==> config.mk <==
export PLATFORM = asap7
export DESIGN_NAME = ctrl_unit_mc
export DESIGN_NICKNAME = d
export VERILOG_FILES = /design/src/rtl/ctrl_unit_mc.sv
export SDC_FILE = /design/constraint.sdc
export NUM_CORES = 1
export LEC_CHECK = 0
export BUFFER_PORTS_ARGS = -buffer_cell BUFx2_ASAP7_75t_R
export CAP_MARGIN = 25
export CORE_MARGIN = 2.5
export CORE_UTILIZATION = 25
export CORNER = BC
export DETAILED_ROUTE_END_ITERATION = 7
export SLEW_MARGIN = 15
export SYNTH_ARGS = -nofsm -noshare
export SYNTH_HDL_FRONTEND = slang
export SYNTH_SLANG_ARGS = --single-unit
==> constraint.sdc <==
# times in ps, capacitances in fF
create_clock -name clk -period 391 [get_ports clk]
set_input_delay 58.65 -clock clk [delete_from_list [all_inputs] [get_ports clk]]
set_output_delay 58.65 -clock clk [all_outputs]
set_load 0.5 [all_outputs]
==> src/rtl/ctrl_unit_mc.sv <==
// ctrl_unit_mc: multicycle CPU control FSM with memory wait states, mult/div handshake and exceptions
module ctrl_unit_mc #(
    parameter int MEM_WAIT   = 2,
    parameter int RST_CYCLES = 1,
    parameter bit MD_EN      = 1'b1
) (
    input  logic       clk,
    input  logic       reset,
    input  logic       Overflow,
    input  logic       Negativo,
    input  logic       Zero,
    input  logic       EQ,
    input  logic       GT,
    input  logic       LT,
    input  logic [5:0] opcode,
    input  logic [5:0] funct,
    input  logic       md_done,
    output logic       pc_w,
    output logic [1:0] pc_src,
    output logic       mem_w,
    output logic       iord,
    output logic       ir_w,
    output logic       reg_w,
    output logic [1:0] reg_dst,
    output logic [1:0] mem_to_reg,
    output logic       reg_ab_w,
    output logic       aluOut_w,
    output logic       alu_src_a,
    output logic [1:0] alu_src_b,
    output logic [2:0] alu_op,
    output logic       md_start,
    output logic       md_op,
    output logic       epc_w,
    output logic [1:0] exc_code,
    output logic       rst_out,
    output logic [3:0] state_dbg
);
    typedef enum logic [3:0] {
        S_RST, S_FETCH, S_DECODE, S_EXEC, S_WB, S_MEM_ADDR, S_MEM_RD, S_MEM_WR,
        S_WB_MEM, S_BRANCH, S_JUMP, S_JR, S_LUI, S_MD_START, S_MD_WAIT, S_EXC
    } state_t;
    state_t state_q, state_d;
    logic [3:0] cnt_q, cnt_d;
    logic [1:0] exc_q, exc_d;
    logic md_op_q, md_op_d;
    logic is_r, last, unused;
    assign is_r = opcode == 6'h00;
    assign last = cnt_q == 4'(MEM_WAIT);
    assign unused = Negativo ^ Zero;
    assign exc_code = exc_q;
    assign md_op = md_op_q;
    assign state_dbg = state_q;
    always_comb begin
        state_d = state_q;
        md_op_d = md_op_q;
        pc_w = 1'b0;
        pc_src = 2'd0;
        mem_w = 1'b0;
        iord = 1'b0;
        ir_w = 1'b0;
        reg_w = 1'b0;
        reg_dst = 2'd0;
        mem_to_reg = 2'd0;
        reg_ab_w = 1'b0;
        aluOut_w = 1'b0;
        alu_src_a = 1'b0;
        alu_src_b = 2'd0;
        alu_op = 3'd0;
        md_start = 1'b0;
        epc_w = 1'b0;
        rst_out = 1'b0;
        case (state_q)
            S_RST: begin
                rst_out = 1'b1;
                state_d = cnt_q == 4'(RST_CYCLES - 1) ? S_FETCH : S_RST;
            end
            S_FETCH: begin
                ir_w = last;
                pc_w = last;
                alu_src_b = last ? 2'd1 : 2'd0;
                state_d = last ? S_DECODE : S_FETCH;
            end
            S_DECODE: begin
                reg_ab_w = 1'b1;
                aluOut_w = 1'b1;
                alu_src_b = 2'd3;
                case (opcode)
                    6'h00: case (funct)
                        6'h20, 6'h22, 6'h24: state_d = S_EXEC;
                        6'h08: state_d = S_JR;
                        6'h18, 6'h1A: state_d = MD_EN ? S_MD_START : S_EXC;
                        default: state_d = S_EXC;
                    endcase
                    6'h08: state_d = S_EXEC;
                    6'h23, 6'h2B: state_d = S_MEM_ADDR;
                    6'h04, 6'h05, 6'h06, 6'h07: state_d = S_BRANCH;
                    6'h02, 6'h03: state_d = S_JUMP;
                    6'h0F: state_d = S_LUI;
                    default: state_d = S_EXC;
                endcase
                md_op_d = state_d == S_MD_START ? funct == 6'h1A : md_op_q;
            end
            S_EXEC: begin
                alu_src_a = 1'b1;
                alu_src_b = is_r ? 2'd0 : 2'd2;
                alu_op = !is_r ? 3'd0 : funct == 6'h22 ? 3'd1 : funct == 6'h24 ? 3'd2 : 3'd0;
                aluOut_w = 1'b1;
                state_d = Overflow && !(is_r && funct == 6'h24) ? S_EXC : S_WB;
            end
            S_WB: begin
                reg_w = 1'b1;
                reg_dst = is_r ? 2'd1 : 2'd0;
                state_d = S_FETCH;
            end
            S_MEM_ADDR: begin
                alu_src_a = 1'b1;
                alu_src_b = 2'd2;
                aluOut_w = 1'b1;
                state_d = opcode == 6'h2B ? S_MEM_WR : S_MEM_RD;
            end
            S_MEM_RD: begin
                iord = 1'b1;
                state_d = last ? S_WB_MEM : S_MEM_RD;
            end
            S_MEM_WR: begin
                iord = 1'b1;
                mem_w = 1'b1;
                state_d = S_FETCH;
            end
            S_WB_MEM: begin
                reg_w = 1'b1;
                mem_to_reg = 2'd1;
                state_d = S_FETCH;
            end
            S_BRANCH: begin
                alu_src_a = 1'b1;
                alu_op = 3'd3;
                pc_src = 2'd1;
                pc_w = opcode[1] ? (opcode[0] ? GT : LT) : (opcode[0] ? !EQ : EQ);
                state_d = S_FETCH;
            end
            S_JUMP: begin
                pc_src = 2'd2;
                pc_w = 1'b1;
                reg_w = opcode[0];
                reg_dst = opcode[0] ? 2'd2 : 2'd0;
                mem_to_reg = opcode[0] ? 2'd2 : 2'd0;
                state_d = S_FETCH;
            end
            S_JR: begin
                alu_src_a = 1'b1;
                pc_w = 1'b1;
                state_d = S_FETCH;
            end
            S_LUI: begin
                reg_w = 1'b1;
                mem_to_reg = 2'd3;
                state_d = S_FETCH;
            end
            S_MD_START: begin
                md_start = 1'b1;
                state_d = S_MD_WAIT;
            end
            S_MD_WAIT: state_d = md_done ? S_FETCH : S_MD_WAIT;
            S_EXC: begin
                epc_w = 1'b1;
                pc_src = 2'd3;
                pc_w = 1'b1;
                state_d = S_FETCH;
            end
            default: state_d = S_RST;
        endcase
        // cause is captured on entry so it is already visible while EXC writes EPC
        exc_d = state_d == S_EXC ? (state_q == S_DECODE ? 2'd1 : 2'd2) : exc_q;
        cnt_d = state_d == state_q ? cnt_q + 4'd1 : 4'd0;
    end
    always_ff @(posedge clk) begin
        if (reset) begin
            state_q <= S_RST;
            cnt_q <= 4'd0;
            exc_q <= 2'd0;
            md_op_q <= 1'b0;
        end else begin
            state_q <= state_d;
            cnt_q <= cnt_d;
            exc_q <= exc_d;
            md_op_q <= md_op_d;
        end
    end
endmodule
# --- After elaboration in Yosys (flattened, before gate mapping) ---
# Index checks and enable logic that the tools add are counted.
totals:
  wordCells: 98
  reg_bits: 11
  in_bits: 21
  output_inout_bits: 29
classes:
  reduce_logical: 20
  mux: 37
  n_eq_ne: 35
  addsub: 1
  n_bitwise: 1
ops:
  columns: ["op", "n"]
  rows:
  - ["4-bit == test (second input constant)", 10]
  - ["4-bit one-hot mux with 9 select lines", 1]
  - ["6-bit == test (second input constant)", 5]
  - ["6-bit by 3-bit == test with 1-bit output (second input constant)", 4]
  - ["4-bit one-hot mux with 6 select lines", 1]
  - ["6-bit by 4-bit == test with 1-bit output (second input constant)", 3]
  - ["4-bit by 3-bit == test with 1-bit output (second input constant)", 4]
  - ["1-bit two-way mux", 16]
  - ["4-bit two-way mux", 4]
  - ["2-bit two-way mux", 7]
  - ["4-bit by 2-bit == test with 1-bit output (second input constant)", 3]
  - ["6-bit by 2-bit == test with 1-bit output (second input constant)", 2]
  - ["6-bit by 5-bit == test with 1-bit output (second input constant)", 2]
  - ["2-bit one-hot mux with 3 select lines", 2]
  - ["4-bit one-hot mux with 3 select lines", 1]
  - ["3-bit OR reduction", 4]
  - ["2-bit OR reduction", 5]
  - ["4-bit logical NOT", 2]
  - ["2-bit one-hot mux with 2 select lines", 2]
  - ["2-bit one-hot mux with 4 select lines", 1]
  - ["4-bit OR reduction", 2]
  - ["8-bit OR reduction", 1]
  - ["6-bit logical NOT", 1]
  - ["4-bit by 1-bit adder with 4-bit output (second input constant)", 1]
  - ["other kinds (8)", 10]

# --- Longest topological paths before layout ---
# Gate-level depths: netlist of run 1.
logic_depth:
  word_depth: 9
  ltp_mapped: 7

# --- Worst setup path after synthesis of run 1 ---
# Ideal clock, no wire load.
synth_path:
  path_kind: "input -> register"
  start: "input port opcode[1]"
  end: "register cnt_q[1]"
  slack_ps: 148.2
  cell_stages: 7
  n_path_buf: 1
  t_arrival_ps: 227.4
  cell_sequence: "BUFx6f -> OR5x1 -> NOR2x2 -> AO21x2 -> AND4x2 -> XNOR2x1 -> AND4x2"
synth_via:
  elab_chain_len: 9
  elab_cells_between_ends: 25
  classes_between: "11 x eq/ne; 5 x mux; 1 x bitwise; 8 x reduce/logical"
synth_rtl:
  columns: ["element", "line", "source"]
  rows:
  - ["start: declaration", "15", "input logic [5:0] opcode,"]
  - ["branches (longest 5 deep; another with 6-bit by 3-bit == test with 1-bit output)", null, null]
  - ["4-bit one-hot mux with 9 select lines (*)", "72", "case (state_q)"]
  - ["4-bit == test (*)", "175", "cnt_d = state_d == state_q ? cnt_q + 4'd1 : 4'd0;"]
  - ["1-bit NOT (no line) (*)", null, null]
  - ["2-bit OR reduction (no line) (*)", null, null]
  - ["end signal: assignment", "185", "cnt_q <= cnt_d;"]
  - ["end: declaration", "43", "logic [3:0] cnt_q, cnt_d;"]
# Every way passes the cells marked *. The select of a mux whose other input is x is not followed.
# A chain may end at the register's enable or synchronous reset.

# --- Final worst setup path of run 1 ---
layout_path:
  start: "register state_q[2] (netlist: state_dbg[2])"
  end: "output port reg_ab_w"
layout_via:
  elab_chain_len: 2
layout_rtl:
  columns: ["element", "line", "source"]
  rows:
  - ["start: declaration", "42", "state_t state_q, state_d;"]
  - ["start signal: assignment", "184", "state_q <= state_d;"]
  - ["4-bit by 2-bit == test with 1-bit output", "72", null]
  - ["1-bit two-way mux", "72", null]
  - ["end: declaration", "26", "output logic reg_ab_w,"]
# No other way between the ends.

==> results of run 1 <==
[cell usage after synthesis (5+ instances only)]
master	number	share of area, %
AND4x1	6	2.9
INVx1	20	4.1
AND3x1	12	5.0
OA21x2	5	2.4
AND5x1	6	3.3
OR3x1	8	3.3
NOR2x1	7	2.9
AO21x1	15	6.2
AOI21x1	10	5.5
DFFHQNx1	11	15
AND2x2	13	5.4
BUFx2	10	3.4
OR2x2	5	2.1
OR4x1	6	2.9
NAND2x1	12	5.0
AND4x2	5	2.8
[path summary, 6_finish.rpt]
path / end / depth (start not counted) / start / slack, ps
worst min register to register: md_op / 2 / md_op / 50
worst max register to register: cnt_q[1] / 6 / state_dbg[2] / 115
worst max-delay path: reg_ab_w / 4 / state_dbg[2] / 85
worst min-delay path: state_dbg[3] / 2 / reset / 39
[power groups by stage]
stage	Combinational [mW]	Sequential [mW]	Clock, mW
floorplan	0.115	0.0583	0
global placement	0.125	0.0697	0
detailed placement	0.126	0.0697	0
CTS	0.126	0.0681	0.0430
global route	0.132	0.0689	0.0449
finish	0.125	0.0681	0.0431
[metal layers]
metal | vias up | track usage [%] | part of all wire (%)
M7 | - | 0 | 0
M6 | 0 | 0 | 0
M5 | 0 | 0.952 | 3.9
M4 | 30 | 1.49 | 9.7
M3 | 105 | 7.17 | 49
M2 | 1036 | 7.00 | 37
M1 | 772 | - | -
[stage by stage]
stage          instance area, um2  total power, mW  worst slack [ps]
4_1_cts                      25.9            0.237              87.5
5_1_grt                      25.9            0.245              75.5
2_1_floorplan                21.1            0.174               148
3_5_place_dp                 25.4            0.195               113
6_report                     25.9            0.237              85.3
3_3_place_gp                 25.4            0.195               114
[flip-flops by register name, summed over array words and instances, names as in the netlist]
signal,flops
state_dbg,4
cnt_q,4
md_op,1
exc_code,2
[layout make-up]
cell class	instances	share of cell area, %
multi-input combinational	144	61.1
timing repair buffer	47	13.3
sequential	11	12.4
tap	66	7.45
inverter	22	3.84
clock buffer	4	1.75
tie	1	0.169
[kinds of logic (layout without fill, tap and decap cells)]
family          Yosys count  count (layout)  share of synthesized area [%]
xor+xnor                  5               5                           3.86
compound gates           54              54                           32.3
simple gates             85              85                           38.6
flops                    11              11                           15.2
other cells               1               1                          0.207
buf+inv                  35              73                           9.93
[worst reg2reg max path: stages (launching register included)]
cell      delay (ps)
DFFHQNx1          67
INVx1             63
OR5x1             33
AO21x2            18
AND4x2            33
XNOR2x1           22
AND4x2            31
==> impl_metrics.env, run 1 <==
export IMPL_grt_max_degree=21
export IMPL_worstSetupStartpointType="register"
export IMPL_ys_ff_latch=11
export IMPL_crit_buf_inv=3
export IMPL_n_fill_cell=420
export IMPL_cts_resized=0
export IMPL_power_per_cell_area_nw_per_um2=9150
export IMPL_drc=0
export IMPL_clock_sinks=11
export IMPL_ys_types=39
export IMPL_slew_headroom_pct=68.4
export IMPL_die_y_um=14.2
export IMPL_worst_pin_slew_ps=101
export IMPL_m2Wirelength_um=216
export IMPL_status="complete, no violations"
export IMPL_p_leak_nw=16.7
export IMPL_holdWs_ps=39.0
export IMPL_synth_seq_area_share_pct=15.2
export IMPL_netSwitchingPower_mw=0.0972
export IMPL_final_common_cell="BUFx2"
export IMPL_rsz0062_at_grt="false"
export IMPL_die_w_um=14.2
export IMPL_irDropWorstVdd_v=0.00177
export IMPL_clkPwrFrac_pct=18.2
export IMPL_finalCritPeriodShare_pct=78.2
export IMPL_max_freq_mhz=3270
export IMPL_fin_worst_skew_ps=2.88
export IMPL_arrival_ps=247
export IMPL_synth_area_um2=21.1
export IMPL_synth_ff_type="DFFHQNx1"
export IMPL_setup_tns_ps=0
export IMPL_worst_ep_required_time_ps=332
export IMPL_multiInputGateArea_um2=15.8
export IMPL_overflow=0
export IMPL_instances_no_fill=295
export IMPL_routed_wirelength_um=586
export IMPL_area_growth_pct=22.3
export IMPL_path_clk_slew_ps=18
export IMPL_crit_slowest_cell="DFFHQNx1"
export IMPL_seq_area_um2=3.21
export IMPL_final_max_slew_violation_count=0
export IMPL_clock_latency_ps=31
export IMPL_start_util_pct=26.0
export IMPL_syn_area_per_cell_um2=0.111
export IMPL_place_inst=291
export IMPL_final_nets=251
export IMPL_hpwl_um=493
export IMPL_share_comb_of_total_power_pct=53.0
export IMPL_path_max_fanout=15
export IMPL_dr_pass1_iters=3
export IMPL_clockRootBuffer="BUFx2"
export IMPL_p_int_mw=0.139
export IMPL_core_rowCount=33
export IMPL_num_io_pins=50
export IMPL_viasPerCell=6.59
export IMPL_grt_pass1_vias=1827
export IMPL_ant_nets=0
export IMPL_cp_end_kind="output pin"
export IMPL_drive_gt1_share_pct=41.9
export IMPL_final_setup_viol_count=0
export IMPL_port_buffers=46
export IMPL_path_class="register to output pin"
export IMPL_grt_use_total_pct=3.44
export IMPL_antennaDiodeCount=0
export IMPL_cp_slowest_stage_delay_ps=70
export IMPL_min_period_ps=306
export IMPL_cts_tree="done"
export IMPL_hold_violations=0
export IMPL_swShare_pct=41.1
export IMPL_dr_wl_m3_um=288
export IMPL_synthCells=191
export IMPL_ctsHtreeMaxLevel=1
export IMPL_core_um2=81.3
export IMPL_dr_wl_m4_um=57
export IMPL_crit_family="buffers and inverters"
export IMPL_final_cell_mix="BUFx2, INVx1, AO21x1, AND2x2"
export IMPL_routedWlPerCell_um=1.99
export IMPL_seqPwrFrac_pct=28.8
export IMPL_synthArstFlopShare_pct=0
export IMPL_synth_fp_nets=212
export IMPL_drtIter0Drc=87
export IMPL_hp_class="primary input to register"
export IMPL_path_cells="INVx1, OR4x1, INVx2, BUFx2"
export IMPL_die_area_um2=201
export IMPL_fin_util_pct=31.8
export IMPL_gp_congestion=0.521
export IMPL_cts_inserted_buffers=3
export IMPL_hold_buffers=0
export IMPL_cts_buffer_depth=2
export IMPL_grt_pass1_wl_um=897
export IMPL_postCtsSetupBuffers=0
export IMPL_cap_violations=0
export IMPL_via_count=1943
export IMPL_ys_warn_count=1
Note: power is estimated with default switching activity, not from simulation.
==> inputs of run 2 (changes only) <==
==> constraint.sdc (replaced) <==
# times in ps, capacitances in fF
create_clock -name clk -period 320 [get_ports clk]
set_input_delay 48 -clock clk [delete_from_list [all_inputs] [get_ports clk]]
set_output_delay 48 -clock clk [all_outputs]
set_load 0.5 [all_outputs]
==> impl_metrics.env, run 2 (synthesized netlist as in run 1, its figures left out) <==
export IMPL_die_y_um=14.2
export IMPL_drive_gt1_share_pct=42.9
export IMPL_postCtsSetupBuffers=0
export IMPL_clock_sinks=11
export IMPL_design_area_um2=26.0
export IMPL_r2r_slack_ps=79
export IMPL_ant_nets=0
export IMPL_grt_pass1_vias=1850
export IMPL_routedWlPerCell_um=1.99
export IMPL_final_cell_mix="BUFx2, INVx1, AO21x1, AND2x2"
export IMPL_start_util_pct=26.0
export IMPL_cts_inserted_buffers=3
export IMPL_r2r_cells=6
export IMPL_worstSetupStartpointType="register"
export IMPL_final_setup_viol_count=0
export IMPL_hold_buffers=0
export IMPL_p_leak_nw=17.0
export IMPL_final_common_cell="BUFx2"
export IMPL_n_fill_cell=431
export IMPL_port_buffers=46
export IMPL_grt_use_total_pct=3.49
export IMPL_status="complete, no violations"
export IMPL_fin_worst_skew_ps=1.60
export IMPL_cp_common_cell="INVx2"
export IMPL_reg2reg_from="state_dbg[0]"
export IMPL_drtIter0Drc=81
export IMPL_max_freq_mhz=3920
export IMPL_core_rowCount=33
export IMPL_crit_path_start="state_dbg[0]"
export IMPL_clockRootBuffer="BUFx2"
export IMPL_fin_util_pct=32.0
export IMPL_power_per_cell_area_nw_per_um2=10600
export IMPL_die_w_um=14.2
export IMPL_crit_slowest_cell="DFFHQNx1"
export IMPL_via_count=1963
export IMPL_viasPerCell=6.57
export IMPL_hold_violations=0
export IMPL_cts_tree="done"
export IMPL_drc=0
export IMPL_cp_end_kind="output pin"
export IMPL_hold_depth=2
export IMPL_ctsHtreeMaxLevel=1
export IMPL_hp_class="primary input to register"
export IMPL_die_area_um2=201
export IMPL_cts_resized=0
export IMPL_cap_violations=0
export IMPL_setup_tns_ps=0
export IMPL_gp_congestion=0.526
export IMPL_cp_slowest_stage_delay_ps=68
export IMPL_irDropWorstVdd_v=0.00197
export IMPL_area_growth_pct=23.2
export IMPL_min_period_ps=255
export IMPL_overflow=0
export IMPL_worst_ep_required_time_ps=272
export IMPL_grt_pass1_wl_um=911
export IMPL_path_max_fanout=11
export IMPL_placed_cell_area_um2=25.7
export IMPL_num_io_pins=50
export IMPL_dr_pass1_iters=4
export IMPL_path_cells="INVx2, OR4x1, INVx2, BUFx2"
export IMPL_antennaDiodeCount=0
export IMPL_hpwl_um=504
export IMPL_finalCritPeriodShare_pct=79.7
export IMPL_worst_pin_slew_ps=77.3
export IMPL_clock_latency_ps=30
export IMPL_final_max_slew_violation_count=0
export IMPL_whs_endpoint="state_dbg[1]"
export IMPL_min_from="reset"
export IMPL_grt_max_degree=20
export IMPL_final_nets=255
export IMPL_cts_buffer_depth=2
export IMPL_arrival_ps=207
export IMPL_rsz0062_at_grt="false"
export IMPL_power_mw=0.275
export IMPL_core_um2=81.3
export IMPL_slew_headroom_pct=75.8
export IMPL_r2r_end="cnt_q[1]"
export IMPL_path_clk_slew_ps=16
export IMPL_path_class="register to output pin"
export IMPL_routed_wirelength_um=594
-- run 2: worst max-delay path, delay by kind of cell (launching register included) --
kind | cells | cell delay, ps
flip-flops | 1 | 68
AND/OR/NAND/NOR | 1 | 41
buffers and inverters | 3 | 64
-- run 2: layout make-up --
cell class                      instances  area, um2  area share [%]
Clock buffer                            4      0.292            1.12
Inverter                               22      0.991            3.81
Multi-Input combinational cell        144       15.8            60.6
Sequential cell                        11       3.21            12.3
Tap cell                               66       1.92            7.39
Tie cell                                1     0.0437           0.168
Timing Repair Buffer                   51       3.79            14.6
-- run 2: how the worst max path moves through the flow --
| stage | slack (ps) | to |
|---|---|---|
| after global routing | 57 | reg_ab_w |
| after floorplan | 88 | cnt_q[1] |
| after CTS | 66 | reg_ab_w |
| after global placement | 68 | cnt_q[3] |
| after detailed placement | 67 | cnt_q[1] |
| final | 65 | reg_ab_w |
-- run 2: routing by layer --
layer  vias up  GRT usage, %  wire length [um]
M6           0             0                 0
M5           0         0.851                22
M3         118          7.26               292
M7           -             0                 0
M4          28          1.51                61
M2        1036          7.23               217
M1         781             -                 -
-- run 2: stage by stage --
step	hold WS, ps	cells	setup WS, ps
CTS	28.5	299	65.5
global placement	49.9	295	67.6
finish	29.1	299	64.9
floorplan	47.6	191	87.8
detailed placement	49.8	295	67.4
global route	28.1	299	56.9
-- run 2: power breakdown --
part           switching [mW]  leakage, nW  internal [mW]
sequential             0.0150         1.80         0.0639
combinational          0.0859         15.1         0.0760
clock                  0.0180        0.174         0.0166
total                   0.119         17.0          0.156
==> inputs of run 3 (changes only) <==
--- a/config.mk
+++ b/config.mk
@@ -5,6 +5,7 @@
 export SDC_FILE = /design/constraint.sdc
 export NUM_CORES = 1
 export LEC_CHECK = 0
+export ABC_AREA = 1
 export BUFFER_PORTS_ARGS = -buffer_cell BUFx2_ASAP7_75t_R
 export CAP_MARGIN = 25
 export CORE_MARGIN = 2.5
==> constraint.sdc (replaced) <==
# times in ps, capacitances in fF
create_clock -name clk -period 260 [get_ports clk]
set_input_delay 39 -clock clk [delete_from_list [all_inputs] [get_ports clk]]
set_output_delay 39 -clock clk [all_outputs]
set_load 0.5 [all_outputs]
==> impl_metrics.env, run 3 <==
export IMPL_r2r_end="cnt_q[2]"
export IMPL_grt_pass1_vias=1802
export IMPL_grt_use_total_pct=3.11
export IMPL_arrival_ps=211
export IMPL_antennaDiodeCount=0
export IMPL_syn_area_per_cell_um2=0.114
export IMPL_p_leak_nw=19.6
export IMPL_r2r_cells=11
export IMPL_post_place_ws_ps=20.7
export IMPL_ys_ff_latch=11
export IMPL_postCtsSetupBuffers=0
export IMPL_ys_types=33
export IMPL_cts_inserted_buffers=3
export IMPL_worst_ep_required_time_ps=221
export IMPL_synthCells=225
export IMPL_reg2reg_from="state_dbg[1]"
export IMPL_viasPerCell=5.55
export IMPL_path_class="register to output pin"
export IMPL_ctsHtreeMaxLevel=1
export IMPL_area_growth_pct=18.6
export IMPL_routedWlPerCell_um=1.69
export IMPL_synth_top_cell_area_share_pct=12.5
export IMPL_cts_buffer_depth=2
export IMPL_final_setup_viol_count=0
export IMPL_gp_congestion=0.539
export IMPL_power_per_cell_area_nw_per_um2=11800
export IMPL_synth_area_um2=25.7
export IMPL_synth_simple_area_share_pct=52.7
export IMPL_synth_largest_area_cell="DFFHQNx1"
export IMPL_hp_class="primary input to register"
export IMPL_crit_path_start="state_dbg[3]"
export IMPL_r2r_slack_ps=33
export IMPL_cts_tree="done"
export IMPL_fin_worst_skew_ps=1.72
export IMPL_fin_util_pct=31.0
export IMPL_synth_seq_area_share_pct=12.5
export IMPL_drive_gt1_share_pct=42.2
export IMPL_routed_wirelength_um=579
export IMPL_rsz0062_at_grt="false"
export IMPL_core_rowCount=36
export IMPL_slew_headroom_pct=84.5
export IMPL_synth_fp_nets=246
export IMPL_die_area_um2=229
export IMPL_synth_top_cells_by_count="NOR2x1, INVx1, NAND2x1"
export IMPL_setup_tns_ps=0
export IMPL_synth_compound_area_share_pct=18.8
export IMPL_synth_comb_area_leader="simple AND/OR/NAND/NOR gates"
export IMPL_path_clk_slew_ps=15
export IMPL_hpwl_um=526
export IMPL_power_mw=0.358
export IMPL_worstSetupStartpointType="register"
export IMPL_core_um2=98.2
export IMPL_cap_violations=0
export IMPL_final_nets=292
export IMPL_path_max_fanout=8
export IMPL_worstSetupEndpoint="alu_op[0]"
export IMPL_overflow=0
export IMPL_max_freq_mhz=4000
export IMPL_num_io_pins=50
export IMPL_ys_warn_count=1
export IMPL_final_cell_mix="BUFx2, NOR2x1, INVx1, NAND2x1, OAI21x1"
export IMPL_synthAdderAreaFrac_pct=0
export IMPL_grt_pass1_wl_um=921
export IMPL_port_buffers=46
export IMPL_via_count=1898
export IMPL_synth_ff_type="DFFHQNx1"
export IMPL_synthArstFlopShare_pct=0
export IMPL_n_fill_cell=517
export IMPL_final_common_cell="BUFx2"
export IMPL_drc=0
export IMPL_design_area_um2=30.5
export IMPL_irDropWorstVdd_v=0.00390
export IMPL_min_period_ps=250
export IMPL_drtIter0Drc=17
export IMPL_cp_end_kind="output pin"
export IMPL_ant_nets=0
export IMPL_final_max_slew_violation_count=0
export IMPL_clock_latency_ps=30
export IMPL_status="complete, no violations"
export IMPL_finalCritPeriodShare_pct=96.2
export IMPL_hold_violations=0
export IMPL_fin_ws_ps=9.99
export IMPL_synth_area_leaders="DFFHQNx1, NOR2x1, NAND2x1"
export IMPL_synth_most_common_cell="NOR2x1"
export IMPL_start_util_pct=26.2
export IMPL_placed_cell_area_um2=30.2
export IMPL_clockRootBuffer="BUFx2"
export IMPL_die_y_um=15.1
export IMPL_grt_max_degree=11
export IMPL_clock_sinks=11
export IMPL_die_w_um=15.1
export IMPL_worst_pin_slew_ps=49.5
export IMPL_synth_xor_area_share_pct=1.25
export IMPL_dr_pass1_iters=4
-- run 3: metal layers --
layer  vias to the layer above  wire length, um  track usage, %
M2                         987              231            6.56
M5                           0               28            1.17
M7                           -                0               0
M6                           0                0               0
M4                          32               50            1.29
M1                         792                -               -
M3                          87              270            6.10
-- run 3: cell families (layout without fill, tap and decap cells) --
group,count (synthesis),count (layout)
other,1,1
flip-flops,11,11
AND/OR/NAND/NOR,116,116
XOR/XNOR,2,2
AO/OA/AOI/OAI,43,43
buffers and inverters,52,97
-- run 3: per-stage QoR --
step,hold WS [ps],std cells
2_1_floorplan,35.2,225
3_3_place_gp,36.5,338
3_5_place_dp,36.5,338
4_1_cts,19.7,342
5_1_grt,19.7,342
6_report,19.9,342
-- run 3: worst max-delay path, stage by stage (launching register included) --
cell and delay, ps:
DFFHQNx2 60, NAND2x2 28, INVx3 13, NAND2x2 20
INVx1 16, AO32x1 27, BUFx2 14
-- run 3: layout make-up --
cell class / instances / area (um2) / share of cell area (%)
Sequential cell: 11 / 3.24 / 10.6
Tie cell: 1 / 0.0437 / 0.144
Multi-Input combinational cell: 161 / 18.7 / 61.3
Tap cell: 72 / 2.10 / 6.89
Clock buffer: 4 / 0.292 / 0.957
Inverter: 44 / 2.49 / 8.18
Timing Repair Buffer: 49 / 3.62 / 11.9
-- run 3: worst min-delay path by stage --
stage | startpoint | endpoint | depth (start not counted)
floorplan | exc_code[0] | exc_code[0] | 1
global placement | exc_code[0] | exc_code[0] | 1
detailed placement | exc_code[0] | exc_code[0] | 1
CTS | reset | md_op | 2
global route | reset | md_op | 2
finish | reset | md_op | 2
-- run 3: timing repair --
item	CTS	global route
setup endpoints to repair	0	2
hold buffers	0	0
gates resized for setup	0	2
-- run 3: power breakdown --
part / internal [mW] / total, mW / switching [mW]
clock: 0.0204 / 0.0416 / 0.0212
combinational: 0.0787 / 0.233 / 0.154
sequential: 0.0774 / 0.0840 / 0.00655
